[config.mk]
export PLATFORM = ihp-sg13g2
export DESIGN_NAME = score_sequencer
export DESIGN_NICKNAME = d
export VERILOG_FILES = /design/src/rtl/score_sequencer.sv
export SDC_FILE = /design/constraint.sdc
export NUM_CORES = 1
export LEC_CHECK = 0
export BUFFER_PORTS_ARGS = -buffer_cell sg13g2_buf_2
export CAP_MARGIN = 15
export CORE_UTILIZATION = 45
export DETAILED_ROUTE_END_ITERATION = 16
export PLACE_DENSITY = 0.84
export SYNTH_ARGS = -nofsm -noshare
export SYNTH_HDL_FRONTEND = slang
export SYNTH_SLANG_ARGS = --single-unit
export TNS_END_PERCENT = 100
[constraint.sdc]
create_clock -name clock -period 1.8 [get_ports clock]
set_input_delay 0.18 -clock clock [delete_from_list [all_inputs] [get_ports clock]]
set_output_delay 0.18 -clock clock [all_outputs]
set_load 0.02 [all_outputs]
[src/rtl/score_sequencer.sv]
// rtl/score_sequencer.sv - Mastermind guess sequencer driving the peg-compare datapath
// Optional guess limit: define SCORE_SEQ_LIMIT_EN; otherwise guesses are unlimited and lose stays 0.
module score_sequencer #(
    parameter int MAX_GUESSES = 10
) (
    input  logic        clock,
    input  logic        resetn,
    input  logic        code_load,
    input  logic [11:0] code_in,
    input  logic        guess_valid,
    output logic        guess_ready,
    input  logic [11:0] guess_in,
    output logic        cmp_resetn,
    output logic        cmp_en,
    output logic [1:0]  cmp_idx,
    output logic [2:0]  cmp_code,
    output logic [11:0] cmp_guess,
    input  logic [2:0]  cmp_red,
    input  logic [2:0]  cmp_white,
    output logic        result_valid,
    output logic [2:0]  score_red,
    output logic [2:0]  score_white,
    output logic [3:0]  guess_count,
    output logic        win,
    output logic        lose
);

`ifdef SCORE_SEQ_LIMIT_EN
    localparam bit LIMIT_EN = 1'b1;
`else
    localparam bit LIMIT_EN = 1'b0;
`endif
    localparam logic [3:0] MAX_LIMIT = 4'(MAX_GUESSES);

    typedef enum logic [2:0] {
        S_IDLE, S_CLEAR, S_COMPARE, S_CAPTURE, S_REPORT, S_OVER
    } state_t;

    state_t      state_q, state_d;
    logic [11:0] code_q, code_d;
    logic [11:0] guess_q, guess_d;
    logic [1:0]  idx_q, idx_d;
    logic [2:0]  red_q, red_d;
    logic [2:0]  white_q, white_d;
    logic [3:0]  count_q, count_d;
    logic        win_q, win_d;
    logic        lose_q, lose_d;
    logic [3:0]  count_inc;
    logic        load_go;

    // Without a limit the count saturates; with one it can never exceed MAX_LIMIT.
    assign count_inc = (!LIMIT_EN && count_q == 4'hF) ? count_q : count_q + 4'd1;
    assign load_go   = code_load && (state_q == S_IDLE || state_q == S_OVER);

    always_comb begin
        state_d = state_q;
        code_d  = code_q;
        guess_d = guess_q;
        idx_d   = idx_q;
        red_d   = red_q;
        white_d = white_q;
        count_d = count_q;
        win_d   = win_q;
        lose_d  = lose_q;
        case (state_q)
            S_IDLE: begin
                if (guess_valid && !code_load) begin
                    guess_d = guess_in;
                    state_d = S_CLEAR;
                end
            end
            S_CLEAR: begin
                idx_d   = 2'd0;
                state_d = S_COMPARE;
            end
            S_COMPARE: begin
                idx_d = idx_q + 2'd1;
                if (idx_q == 2'd3) state_d = S_CAPTURE;
            end
            S_CAPTURE: begin
                red_d   = cmp_red;
                white_d = cmp_white;
                state_d = S_REPORT;
            end
            S_REPORT: begin
                count_d = count_inc;
                if (red_q == 3'd4) begin
                    win_d   = 1'b1;
                    state_d = S_OVER;
                end else if (LIMIT_EN && count_inc == MAX_LIMIT) begin
                    lose_d  = 1'b1;
                    state_d = S_OVER;
                end else begin
                    state_d = S_IDLE;
                end
            end
            S_OVER:  state_d = S_OVER;
            default: state_d = S_IDLE;
        endcase
        if (load_go) begin
            code_d  = code_in;
            count_d = 4'd0;
            win_d   = 1'b0;
            lose_d  = 1'b0;
            red_d   = 3'd0;
            white_d = 3'd0;
            state_d = S_IDLE;
        end
    end

    always_ff @(posedge clock) begin
        if (!resetn) begin
            state_q <= S_IDLE;
            code_q  <= 12'd0;
            guess_q <= 12'd0;
            idx_q   <= 2'd0;
            red_q   <= 3'd0;
            white_q <= 3'd0;
            count_q <= 4'd0;
            win_q   <= 1'b0;
            lose_q  <= 1'b0;
        end else begin
            state_q <= state_d;
            code_q  <= code_d;
            guess_q <= guess_d;
            idx_q   <= idx_d;
            red_q   <= red_d;
            white_q <= white_d;
            count_q <= count_d;
            win_q   <= win_d;
            lose_q  <= lose_d;
        end
    end

    always_comb begin
        cmp_code = code_q[2:0];
        case (idx_q)
            2'd0:    cmp_code = code_q[2:0];
            2'd1:    cmp_code = code_q[5:3];
            2'd2:    cmp_code = code_q[8:6];
            default: cmp_code = code_q[11:9];
        endcase
    end

    // Reset must clear the datapath immediately, hence the direct resetn term.
    assign cmp_resetn   = resetn && (state_q != S_CLEAR);
    assign guess_ready  = (state_q == S_IDLE);
    assign cmp_en       = (state_q == S_COMPARE);
    assign cmp_idx      = idx_q;
    assign cmp_guess    = guess_q;
    assign result_valid = (state_q == S_REPORT);
    assign score_red    = red_q;
    assign score_white  = white_q;
    assign guess_count  = count_q;
    assign win          = win_q;
    assign lose         = lose_q;

endmodule
-- Word-level counts from Yosys, hierarchy flattened
Index checks and enable logic that the tools add are counted.
Widths: inputs -> output; s select.
- flip-flop bits (word level): 40
- bits of input ports: 34
- mux-type cells: 6
- bitwise logic cells: 2
- reductions and logical operators: 13
- $add $sub $neg: 2
- eq/ne operators: 13
- operators by type and width (kind ; number):
    $pmux 3 s6 ; 1
    $eq 3x3->1 const B ; 3
    $mux 3 ; 3
    $pmux 3 s3 ; 1
    $reduce_and 2->1 ; 4
    $eq 3x2->1 const B ; 2
    $add 4x1->4 const B ; 1
    $eq 2x2->1 const B ; 2
    $eq 4x4->1 const B ; 1
    $ne 2x1->1 const B ; 2
    $pmux 2 s2 ; 1
    $eq 3x1->1 const B ; 1
    $logic_and 1x1->1 ; 3
    $logic_not 3->1 ; 1
    $ne 3x1->1 const B ; 1
    $add 2x1->2 const B ; 1
    $eq 2x1->1 const B ; 1
    $logic_not 2->1 ; 1
    $not 1->1 ; 2
    $reduce_bool 2->1 ; 1
    $reduce_or 2->1 ; 1
    $logic_not 1->1 ; 1
    $logic_or 1x1->1 ; 1

-- Depth between registers and ports, before layout
Gate-level depths: netlist of run 1.
- word-level depth: 4
- mapped depth: 6

-- Least setup slack after synthesis of run 1
No wires, ideal clock.
- path kind: reg2reg
- start point: reg state_q[0]
- end point: reg guess_q[10] (netlist: cmp_guess[10])
- data arrival time: 0.838 ns
- path slack: 0.845 ns
- data required time: 1.683 ns
- stages on the path, launching flop included: 6
- period minus slack after synthesis: 0.955 ns
- cells stage by stage: dfrbpq_1 nor3_2 nand2_2 buf_8 mux2_1 and2_1
- cells in the longest elaborated chain, start to end: 2
- ends and longest elaborated chain (element ; RTL line ; source):
    start, declared ; 39 ; state_t state_q, state_d;
    start signal, assigned ; 123 ; state_q <= state_d;
    $logic_not 3->1 ; n/a ;
    named net guess_ready ; 11 ; output logic guess_ready,
    $reduce_and 2->1 (no line) ; n/a ;
    end signal, assigned ; 125 ; guess_q <= guess_d;
    end, declared ; 41 ; logic [11:0] guess_q, guess_d;
The timed path passes the listed nets, and every way through them passes these cells.
A chain may end at the register's enable or synchronous reset.

-- Final worst setup path of run 1
- start point: reg state_q[0]
- end point: out cmp_resetn
- cells in the longest elaborated chain, start to end: 2
- ends and longest elaborated chain (element ; RTL line ; source):
    $ne 3x1->1 ; 146 ; assign cmp_resetn = resetn && (state_q != S_CLEAR);
    $logic_and 1x1->1 ; 146 ;
    end, declared ; 13 ; output logic cmp_resetn,
No other way between the ends.

==> results.sh, run 1 <==
export IMPL_status="complete, no violations"
export IMPL_cts_setup_buffers=0
export IMPL_powerDensity_nw_per_um2=410
export IMPL_num_antenna_cells=0
export IMPL_slew_viol_final=0
export IMPL_syn_instance_count=199
export IMPL_clk_pin_slew_ps=40
export IMPL_drc=0
export IMPL_clockBufferDepth=2
export IMPL_peakVddDrop_v=0.00225
export IMPL_wl_metal3_um=2740
export IMPL_postPlaceCellArea_um2=4450
export IMPL_hold_buffers=0
export IMPL_synth_seq_cells=40
export IMPL_finalHoldViolCount=0
export IMPL_power_frac_comb=0.124
export IMPL_yosysWarnings=1
export IMPL_critPathMaxFanout=7
export IMPL_routed_wl_um=6380
export IMPL_clkPwrFrac=0.198
export IMPL_fmax_mhz=781
export IMPL_antenna_found_initial=0
export IMPL_grt_max_degree=9
export IMPL_cts_made_buffers=9
export IMPL_finalCritPeriodShare=0.711
export IMPL_area_growth_pct=25.9
export IMPL_skew_ps=3.82
export IMPL_cp_start_kind="flip-flop"
export IMPL_switching_share=0.170
export IMPL_gp_congestion=0.496
export IMPL_switchingPower_w=0.000319
export IMPL_clock_latency_ps=220
export IMPL_wl_metal2_um=3580
export IMPL_die_w_um=125
export IMPL_die_h_um=125
export IMPL_first_global_vias=1703
export IMPL_layout_commonest_cell="buf_2"
export IMPL_path_cells="buf_1, buf_1, nand2b_1, o21ai_1, inv_1, buf_2"
export IMPL_min_path_type="in -> reg"
export IMPL_post_cts_resized=0
export IMPL_cap_viol_max_count=0
export IMPL_tritoncts="done"
export IMPL_setup_viol=0
export IMPL_grt_util_all_layers=0.0607
export IMPL_critical_path_top_delay_family="buffers and inverters"
export IMPL_yosysSeqAreaShare=0.539
export IMPL_vias_per_cell=5.08
export IMPL_synthesis_area_um2=3630
export IMPL_crit_required_ps=1620
export IMPL_rows=23
export IMPL_cts_sinks=40
export IMPL_num_tap_cells=0
export IMPL_core_area_um2=7760
export IMPL_fin_util=0.590
export IMPL_ys_types=30
export IMPL_worst_path_buf_inv=4
export IMPL_hpwlAfterDp_um=5160
export IMPL_syn_avg_cell_area_um2=18.3
export IMPL_nets=350
export IMPL_start_util=0.468
export IMPL_vias=1596
export IMPL_htreeDepth=3
export IMPL_grt_first_pass_wirelength_um=10500
export IMPL_post_drt_wl_per_cell_um=20.3
export IMPL_tns_ps=0
export IMPL_drive_above_1_share=0.255
export IMPL_rsz0062_at_grt="no"
export IMPL_wl_metal4_um=61
export IMPL_min_period_ps=1280
export IMPL_drt_iter0_drc=78
export IMPL_synthTopCellsByArea="dfrbpq_1 54%, mux2_1 6.5%, a21oi_1 6.0%"
export IMPL_netlist_area_leader_share=0.539
export IMPL_gr_total_overflow=0
export IMPL_end_kind="output pin"
export IMPL_slowest_delay_ps=220
export IMPL_io_buffers=65
export IMPL_layout_common_cells="65 x buf_2, 40 x dfrbpq_1, 40 x tiehi, 28 x nand2_1, 24 x a21oi_1"
export IMPL_leakagePower_nw=220
export IMPL_intPower_w=0.00156
export IMPL_worst_ep_arrival_time_ps=1100
export IMPL_drv_fanout=0
export IMPL_sequentialPowerShare=0.678
export IMPL_crit_type="reg -> out"
export IMPL_synth_top_area_cell="dfrbpq_1"
export IMPL_clockRootBuffer="buf_4"
export IMPL_fin_area_um2=4580
export IMPL_crit_path_top_delay_cell="dfrbpq_1"
export IMPL_slew_headroom=0.913
export IMPL_totalPowerFinal_w=0.00188
export IMPL_final_antenna_net_count=0
export IMPL_drt_first_pass_iters=4
export IMPL_die_area_um2=15600
export IMPL_worstMarginPinSlew_ps=219
export IMPL_path_common_cell="buf_1"
export IMPL_ios=67
==> cells in the mapped netlist <==
library cell and count:
dfrbpq_1 40, nand2_1 28, a21oi_1 24, and2_1 16, nand2b_1 16, mux2_1 13
buf_1 6, inv_1 6, nor2_1 6, o21ai_1 6, buf_8 4, nand3_1 4
nor3_1 4, and3_1 3, mux4_1 3, nor2b_1 3, and4_1 2, buf_2 2
nor3_2 2, a21o_1 1, a21oi_2 1, a22oi_1 1, buf_4 1, nand2_2 1
nor2b_2 1, nor4_1 1, or2_2 1, tiehi 1, tielo 1, xnor2_1 1
==> kinds of logic after synthesis <==
| kind of cell | after synthesis | synth area share |
|---|---|---|
| compound gates | 33 | 0.0854 |
| xor+xnor | 1 | 0.00399 |
| buf+inv | 19 | 0.0559 |
| flops | 40 | 0.539 |
| mux | 16 | 0.0964 |
| other cells | 2 | 0.00399 |
| simple gates | 88 | 0.215 |
==> sequential cells by signal (all words and copies together) (netlist names) <==
register     cells
cmp_guess       12
score_white      3
guess_count      4
state_q          3
win              1
code_q          12
cmp_idx          2
score_red        3
==> per-stage QoR <==
step                      cells  hold WS (ps)  setup WS [ps]
after floorplan             238           281            845
after detailed placement    305           280            667
after CTS                   314           113            501
after global routing        314           110            429
final                       314           122            519
after global placement      305           278            724
==> cell type report <==
class,instances,area (um2)
Fill cell,428,3190
Sequential cell,40,1960
Multi-Input combinational cell,138,1460
Timing Repair Buffer,80,699
Tie cell,41,298
Clock buffer,9,131
Inverter,6,32.7
==> worst reg2reg max path: stages (launching register included) <==
cell and delay (ps):
dfrbpq_1 210, or2_2 160, a21oi_2 140, buf_1 180
buf_1 170, nand2_1 90, a21oi_1 70
==> path summary, 6_finish.rpt <==
| check | depth (start not counted) | endpoint | start | slack (ps) |
|---|---|---|---|---|
| worst max-delay path | 6 | cmp_resetn | state_q[0]$_SDFFE_PP0P_ | 520 |
| worst max register to register | 6 | code_q[4]$_SDFFE_PN0P_ | state_q[0]$_SDFFE_PP0P_ | 650 |
| worst min register to register | 2 | win$_SDFFE_PP0P_ | win$_SDFFE_PP0P_ | 290 |
| worst min-delay path | 3 | code_q[2]$_SDFFE_PN0P_ | code_in[2] | 120 |
==> layer usage <==
layer / part of all wire / track usage
Metal5: 0 / 0
Metal4: 0.0096 / 0
Metal3: 0.43 / 0.0906
Metal2: 0.56 / 0.161
==> power groups by stage <==
| stage | sequential, W | combinational (W) | clock [W] |
|---|---|---|---|
| final | 0.00127 | 0.000233 | 0.000371 |
| after CTS | 0.00127 | 0.000235 | 0.000384 |
| after detailed placement | 0.00129 | 0.000234 | 0 |
| after floorplan | 0.00129 | 0.000167 | 0 |
| after global routing | 0.00128 | 0.000257 | 0.000419 |
| after global placement | 0.00129 | 0.000230 | 0 |
Power figures use the tool's default switching activity.
==> run 2, diff against run 1 <==
--- a/config.mk
+++ b/config.mk
@@ -5,11 +5,12 @@
 export SDC_FILE = /design/constraint.sdc
 export NUM_CORES = 1
 export LEC_CHECK = 0
+export ABC_AREA = 1
 export BUFFER_PORTS_ARGS = -buffer_cell sg13g2_buf_2
 export CAP_MARGIN = 15
 export CORE_UTILIZATION = 45
 export DETAILED_ROUTE_END_ITERATION = 16
-export PLACE_DENSITY = 0.84
+export PLACE_DENSITY = 0.83
 export SYNTH_ARGS = -nofsm -noshare
 export SYNTH_HDL_FRONTEND = slang
 export SYNTH_SLANG_ARGS = --single-unit
==> constraint.sdc (replaced) <==
create_clock -name clock -period 1.24 [get_ports clock]
set_input_delay 0.124 -clock clock [delete_from_list [all_inputs] [get_ports clock]]
set_output_delay 0.124 -clock clock [all_outputs]
set_load 0.02 [all_outputs]
==> run 2 against run 1 <==
Register-to-register slack got worse by 520 ps. First-iteration DRC count grew 63%. Die area increased by 3.0%. Hold slack got worse by 42 ps. Sequential share of layout area fell by 1.8 points. Via count up 11%. Critical path depth rose by 1. Sequential power is 46% higher. Routed wire length up 13%. Flip-flop and latch count unchanged. Critical endpoint is now score_white[1]$_SDFFE_PP0P_.
==> results.sh, run 2 <==
export IMPL_status="complete, no violations"
export IMPL_finalHoldViolCount=0
export IMPL_io_buffers=65
export IMPL_ios=67
export IMPL_min_period_ps=1110
export IMPL_postPlaceCellArea_um2=4650
export IMPL_min_from="cmp_red[1]"
export IMPL_htreeDepth=3
export IMPL_netlist_area_leader_share=0.518
export IMPL_leakagePower_nw=217
export IMPL_die_w_um=127
export IMPL_synth_seq_cells=40
export IMPL_cts_sinks=40
export IMPL_clockBufferDepth=2
export IMPL_gp_congestion=0.518
export IMPL_powerDensity_nw_per_um2=560
export IMPL_crit_required_ps=1340
export IMPL_clock_latency_ps=230
export IMPL_drive_above_1_share=0.335
export IMPL_ys_types=25
export IMPL_gr_total_overflow=0
export IMPL_fin_util=0.603
export IMPL_crit_type="reg -> reg"
export IMPL_critPathMaxFanout=7
export IMPL_path_common_cell="nand2_2"
export IMPL_drv_fanout=0
export IMPL_yosys_area_share_simple=0.272
export IMPL_synth_most_common_cell="dfrbpq_1"
export IMPL_synthXorXnorAreaFrac=0.00384
export IMPL_rrSetupSlack_ps=130
export IMPL_hold_buffers=0
export IMPL_layout_commonest_cell="buf_2"
export IMPL_area_growth_pct=26.3
export IMPL_wl_metal4_um=46
export IMPL_die_h_um=127
export IMPL_synth_compound_area_frac=0.114
export IMPL_hpwlAfterDp_um=5950
export IMPL_post_drt_wl_per_cell_um=19.8
export IMPL_core_area_um2=7930
export IMPL_clockRootBuffer="buf_4"
export IMPL_min_path_type="in -> reg"
export IMPL_tns_ps=0
export IMPL_drt_first_pass_iters=4
export IMPL_wl_metal2_um=4230
export IMPL_clk_pin_slew_ps=40
export IMPL_peakVddDrop_v=0.00326
export IMPL_synth_flop_cell="dfrbpq_1"
export IMPL_rsz0062_at_grt="no"
export IMPL_num_antenna_cells=0
export IMPL_vias=1775
export IMPL_yosysSeqAreaShare=0.518
export IMPL_worst_path_buf_inv=1
export IMPL_end_kind="flip-flop"
export IMPL_syn_instance_count=247
export IMPL_slew_viol_final=0
export IMPL_skew_ps=5.26
export IMPL_routed_wl_um=7220
export IMPL_fin_area_um2=4780
export IMPL_grt_util_all_layers=0.0645
export IMPL_cts_made_buffers=9
export IMPL_critical_path_top_delay_family="simple AND/OR/NAND/NOR gates"
export IMPL_layout_common_cells="68 x buf_2, 40 x tiehi, 38 x dfrbpq_1, 37 x nand2_1, 33 x inv_1"
export IMPL_r2r_end="score_white[1]$_SDFFE_PP0P_"
export IMPL_synthesis_area_um2=3780
export IMPL_grt_first_pass_wirelength_um=11300
export IMPL_slew_headroom=0.905
export IMPL_setup_viol=0
export IMPL_start_util=0.477
export IMPL_die_area_um2=16100
export IMPL_synthTopCellsByArea="dfrbpq_1 52%, nand2_1 7.1%, nor2_2 6.6%"
export IMPL_antenna_found_initial=0
export IMPL_first_global_vias=1802
export IMPL_worst_ep_arrival_time_ps=1210
export IMPL_dp_slack_ps=120
export IMPL_tritoncts="done"
export IMPL_worstMarginPinSlew_ps=237
export IMPL_final_antenna_net_count=0
export IMPL_synth_comb_area_leader="simple AND/OR/NAND/NOR gates"
export IMPL_cts_setup_buffers=0
export IMPL_reg2reg_depth=7
export IMPL_slowest_delay_ps=250
export IMPL_grt_max_degree=9
export IMPL_wl_metal3_um=2940
export IMPL_vias_per_cell=4.88
export IMPL_whs_endpoint="score_red[1]$_SDFFE_PP0P_"
export IMPL_synth_area_mux_share=0
export IMPL_layout_setup_ws_ps=130
export IMPL_num_tap_cells=0
export IMPL_cap_viol_max_count=0
export IMPL_fmax_mhz=901
export IMPL_path_cells="nor2_2, nand2_1, nand2_2, nand2_2, nand2_2, buf_2, a21oi_2"
export IMPL_crit_path_top_delay_cell="dfrbpq_1"
export IMPL_drc=0
export IMPL_whs_path_depth=3
export IMPL_cp_start_kind="flip-flop"
export IMPL_yosysWarnings=1
export IMPL_drt_iter0_drc=127
export IMPL_syn_avg_cell_area_um2=15.3
export IMPL_synth_top_area_cell="dfrbpq_1"
export IMPL_synthTopCellsByCount="40 x dfrbpq_1, 37 x nand2_1, 33 x inv_1"
export IMPL_rows=23
export IMPL_nets=400
export IMPL_rr_startpoint="state_q[0]$_SDFFE_PP0P_"
export IMPL_finalCritPeriodShare=0.895
==> run 2: cell types whose count changed after synthesis, sizes merged, moves of 3 or more <==
cell    delta
and3       -3
nor2b      +3
nand2     +13
mux2      -13
nor2      +29
inv       +31
nand2b    -15
mux4       -3
nand3     +20
buf        -3
o21ai      +8
and2      -16
==> run 2: report_power, final <==
| group | internal (W) | switching, W |
|---|---|---|
| logic | 0.000113 | 0.000170 |
| registers | 0.00183 | 0.0000279 |
| clock network | 0.000266 | 0.000274 |
| total | 0.00220 | 0.000472 |
==> run 2: worst max-delay path by stage <==
| stage | startpoint | endpoint | slack (ps) | cells after the start |
|---|---|---|---|---|
| finish | state_q[0]$_SDFFE_PP0P_ | score_white[1]$_SDFFE_PP0P_ | 130 | 7 |
| global route | state_q[0]$_SDFFE_PP0P_ | score_white[1]$_SDFFE_PP0P_ | 10 | 7 |
| detailed placement | state_q[1]$_SDFFE_PP0P_ | win$_SDFFE_PP0P_ | 120 | 7 |
| CTS | state_q[1]$_SDFFE_PP0P_ | score_white[1]$_SDFFE_PP0P_ | 100 | 7 |
| floorplan | state_q[1]$_SDFFE_PP0P_ | cmp_guess[10]$_SDFFE_PN0P_ | 330 | 5 |
| global placement | state_q[1]$_SDFFE_PP0P_ | score_white[1]$_SDFFE_PP0P_ | 210 | 7 |
==> run 2: worst reg2reg max path, stage by stage, from the launching register on <==
cell and delay, ps:
dfrbpq_1 250, nor2_2 80, nand2_1 80, nand2_2 120, nand2_2 90, nand2_2 130
buf_2 170, a21oi_2 70
==> run 2: repair_timing <==
action,4_1_cts,5_1_grt
resized for setup,0,2
endpoints found under the setup margin,0,5
endpoints found under the hold margin,0,0
==> run 2: cells by family after synthesis <==
family,Yosys count
AO/OA/AOI/OAI,42
other,2
XOR/XNOR,1
buffers and inverters,47
flip-flops,40
AND/OR/NAND/NOR,115
==> run 2: final cells by class <==
type | count | area [um2]
Clock buffer | 9 | 131
Fill cell | 446 | 3150
Inverter | 37 | 220
Multi-Input combinational cell | 158 | 1470
Sequential cell | 40 | 1960
Tie cell | 41 | 298
Timing Repair Buffer | 79 | 697
==> run 2: layer usage <==
metal	part of all wire	global-route usage	vias up
Metal2	0.59	0.176	756
Metal4	0.0064	0.000297	0
Metal1	-	-	1007
Metal3	0.41	0.0922	12
Metal5	0	0	-
==> run 2: through the flow <==
stage                     power (W)  std cells  hold WS [ps]
after floorplan             0.00206        286           233
after global placement      0.00215        355           274
after detailed placement    0.00216        355           277
after CTS                   0.00269        364          72.0
after global routing        0.00278        364          64.8
final                       0.00268        364          80.0
==> run 3, diff against run 2 <==
==> constraint.sdc (replaced) <==
create_clock -name clock -period 1.24 [get_ports clock]
set_input_delay 0.062 -clock clock [delete_from_list [all_inputs] [get_ports clock]]
set_output_delay 0.062 -clock clock [all_outputs]
set_load 0.02 [all_outputs]
==> run 3 against run 2 <==
Hold slack worse by 59 ps. Via count rose by 1.3%. Largest cell class unchanged. Maximum frequency fell by 1.5%. Register-to-register slack worse by 20 ps.
==> results.sh, run 3 (synthesized netlist as in run 2, its figures left out) <==
export IMPL_status="complete, no violations"
export IMPL_htreeDepth=3
export IMPL_clk_pin_slew_ps=40
export IMPL_min_path_type="in -> reg"
export IMPL_die_w_um=127
export IMPL_grt_util_all_layers=0.0656
export IMPL_io_buffers=65
export IMPL_final_antenna_net_count=0
export IMPL_finalCritPeriodShare=0.909
export IMPL_clockRootBuffer="buf_4"
export IMPL_end_kind="flip-flop"
export IMPL_clockBufferDepth=2
export IMPL_nets=400
export IMPL_critPathMaxFanout=7
export IMPL_whs_ps=21.3
export IMPL_antenna_found_initial=0
export IMPL_layout_common_cells="69 x buf_2, 40 x dfrbpq_1, 40 x tiehi, 37 x nand2_1, 33 x inv_1"
export IMPL_drv_fanout=0
export IMPL_dp_cells=354
export IMPL_grt_first_pass_wirelength_um=11600
export IMPL_layout_commonest_cell="buf_2"
export IMPL_finalHoldViolCount=0
export IMPL_fmax_mhz=887
export IMPL_worstMarginPinSlew_ps=252
export IMPL_gp_congestion=0.528
export IMPL_min_period_ps=1130
export IMPL_num_antenna_cells=0
export IMPL_vias_per_cell=4.94
export IMPL_crit_required_ps=1350
export IMPL_peakVddDrop_v=0.00492
export IMPL_leakagePower_nw=216
export IMPL_rows=23
export IMPL_skew_ps=2.40
export IMPL_drive_above_1_share=0.332
export IMPL_cp_start_kind="flip-flop"
export IMPL_worst_ep_arrival_time_ps=1230
export IMPL_crit_type="reg -> reg"
export IMPL_hold_buffers=0
export IMPL_slew_viol_final=0
export IMPL_die_area_um2=16100
export IMPL_start_util=0.477
export IMPL_setup_viol=0
export IMPL_grt_max_degree=9
export IMPL_powerDensity_nw_per_um2=560
export IMPL_fin_util=0.604
export IMPL_post_drt_wl_per_cell_um=19.7
export IMPL_layoutNonFillerInstCount=364
export IMPL_drt_iter0_drc=71
export IMPL_tns_ps=0
export IMPL_clock_latency_ps=220
export IMPL_first_global_vias=1885
export IMPL_rsz0062_at_grt="no"
export IMPL_routed_wl_um=7180
export IMPL_cts_made_buffers=9
export IMPL_die_h_um=127
export IMPL_post_cts_resized=0
export IMPL_cts_sinks=40
export IMPL_ios=67
export IMPL_tritoncts="done"
export IMPL_gr_total_overflow=0
export IMPL_cts_setup_buffers=0
export IMPL_slew_headroom=0.899
export IMPL_area_growth_pct=26.5
export IMPL_drc=0
export IMPL_cap_viol_max_count=0
export IMPL_num_tap_cells=0
export IMPL_hpwlAfterDp_um=5920
export IMPL_vias=1798
export IMPL_drt_first_pass_iters=4
export IMPL_core_area_um2=7930
## run 3: final cells by class
type	instances	area (um2)
Sequential cell	40	1960
Inverter	37	220
Fill cell	442	3140
Multi-Input combinational cell	158	1470
Tie cell	41	298
Timing Repair Buffer	79	708
Clock buffer	9	131
## run 3: power by group
group	switching [W]	internal [W]
clock	0.000278	0.000266
sequential	0.0000271	0.00183
combinational	0.000171	0.000115
## run 3: worst max-delay path: stages (launching register included)
cell and delay (ps):
dfrbpq_1 270, nand3_1 170, nand2_2 120, nand2_2 110, nand2_2 110, buf_2 170
a21oi_2 50
## run 3: metrics by stage
step	setup slack, ps	instance area [um2]	total power (W)
floorplan	327	4070	0.00206
global placement	214	4640	0.00215
detailed placement	132	4640	0.00216
CTS	119	4770	0.00270
global route	19.0	4790	0.00279
finish	113	4790	0.00268
## run 3: per-layer routing
metal	GRT usage	vias to the layer above	share of wire	routed length, um
Metal1	-	1010	-	-
Metal2	0.181	762	0.58	4150
Metal3	0.0927	26	0.40	2880
Metal4	0	0	0.020	146
Metal5	0	-	0	0
## run 3: path summary, 6_finish.rpt
kind	endpoint	depth (start not counted)	slack (ps)	startpoint
setup / recovery	score_red[1]$_SDFFE_PP0P_	6	110	state_q[2]$_SDFFE_PP0P_
setup reg to reg	score_red[1]$_SDFFE_PP0P_	6	110	state_q[2]$_SDFFE_PP0P_
hold / removal	score_white[1]$_SDFFE_PP0P_	3	20	cmp_white[1]
hold reg to reg	cmp_guess[3]$_SDFFE_PN0P_	2	290	cmp_guess[3]$_SDFFE_PN0P_
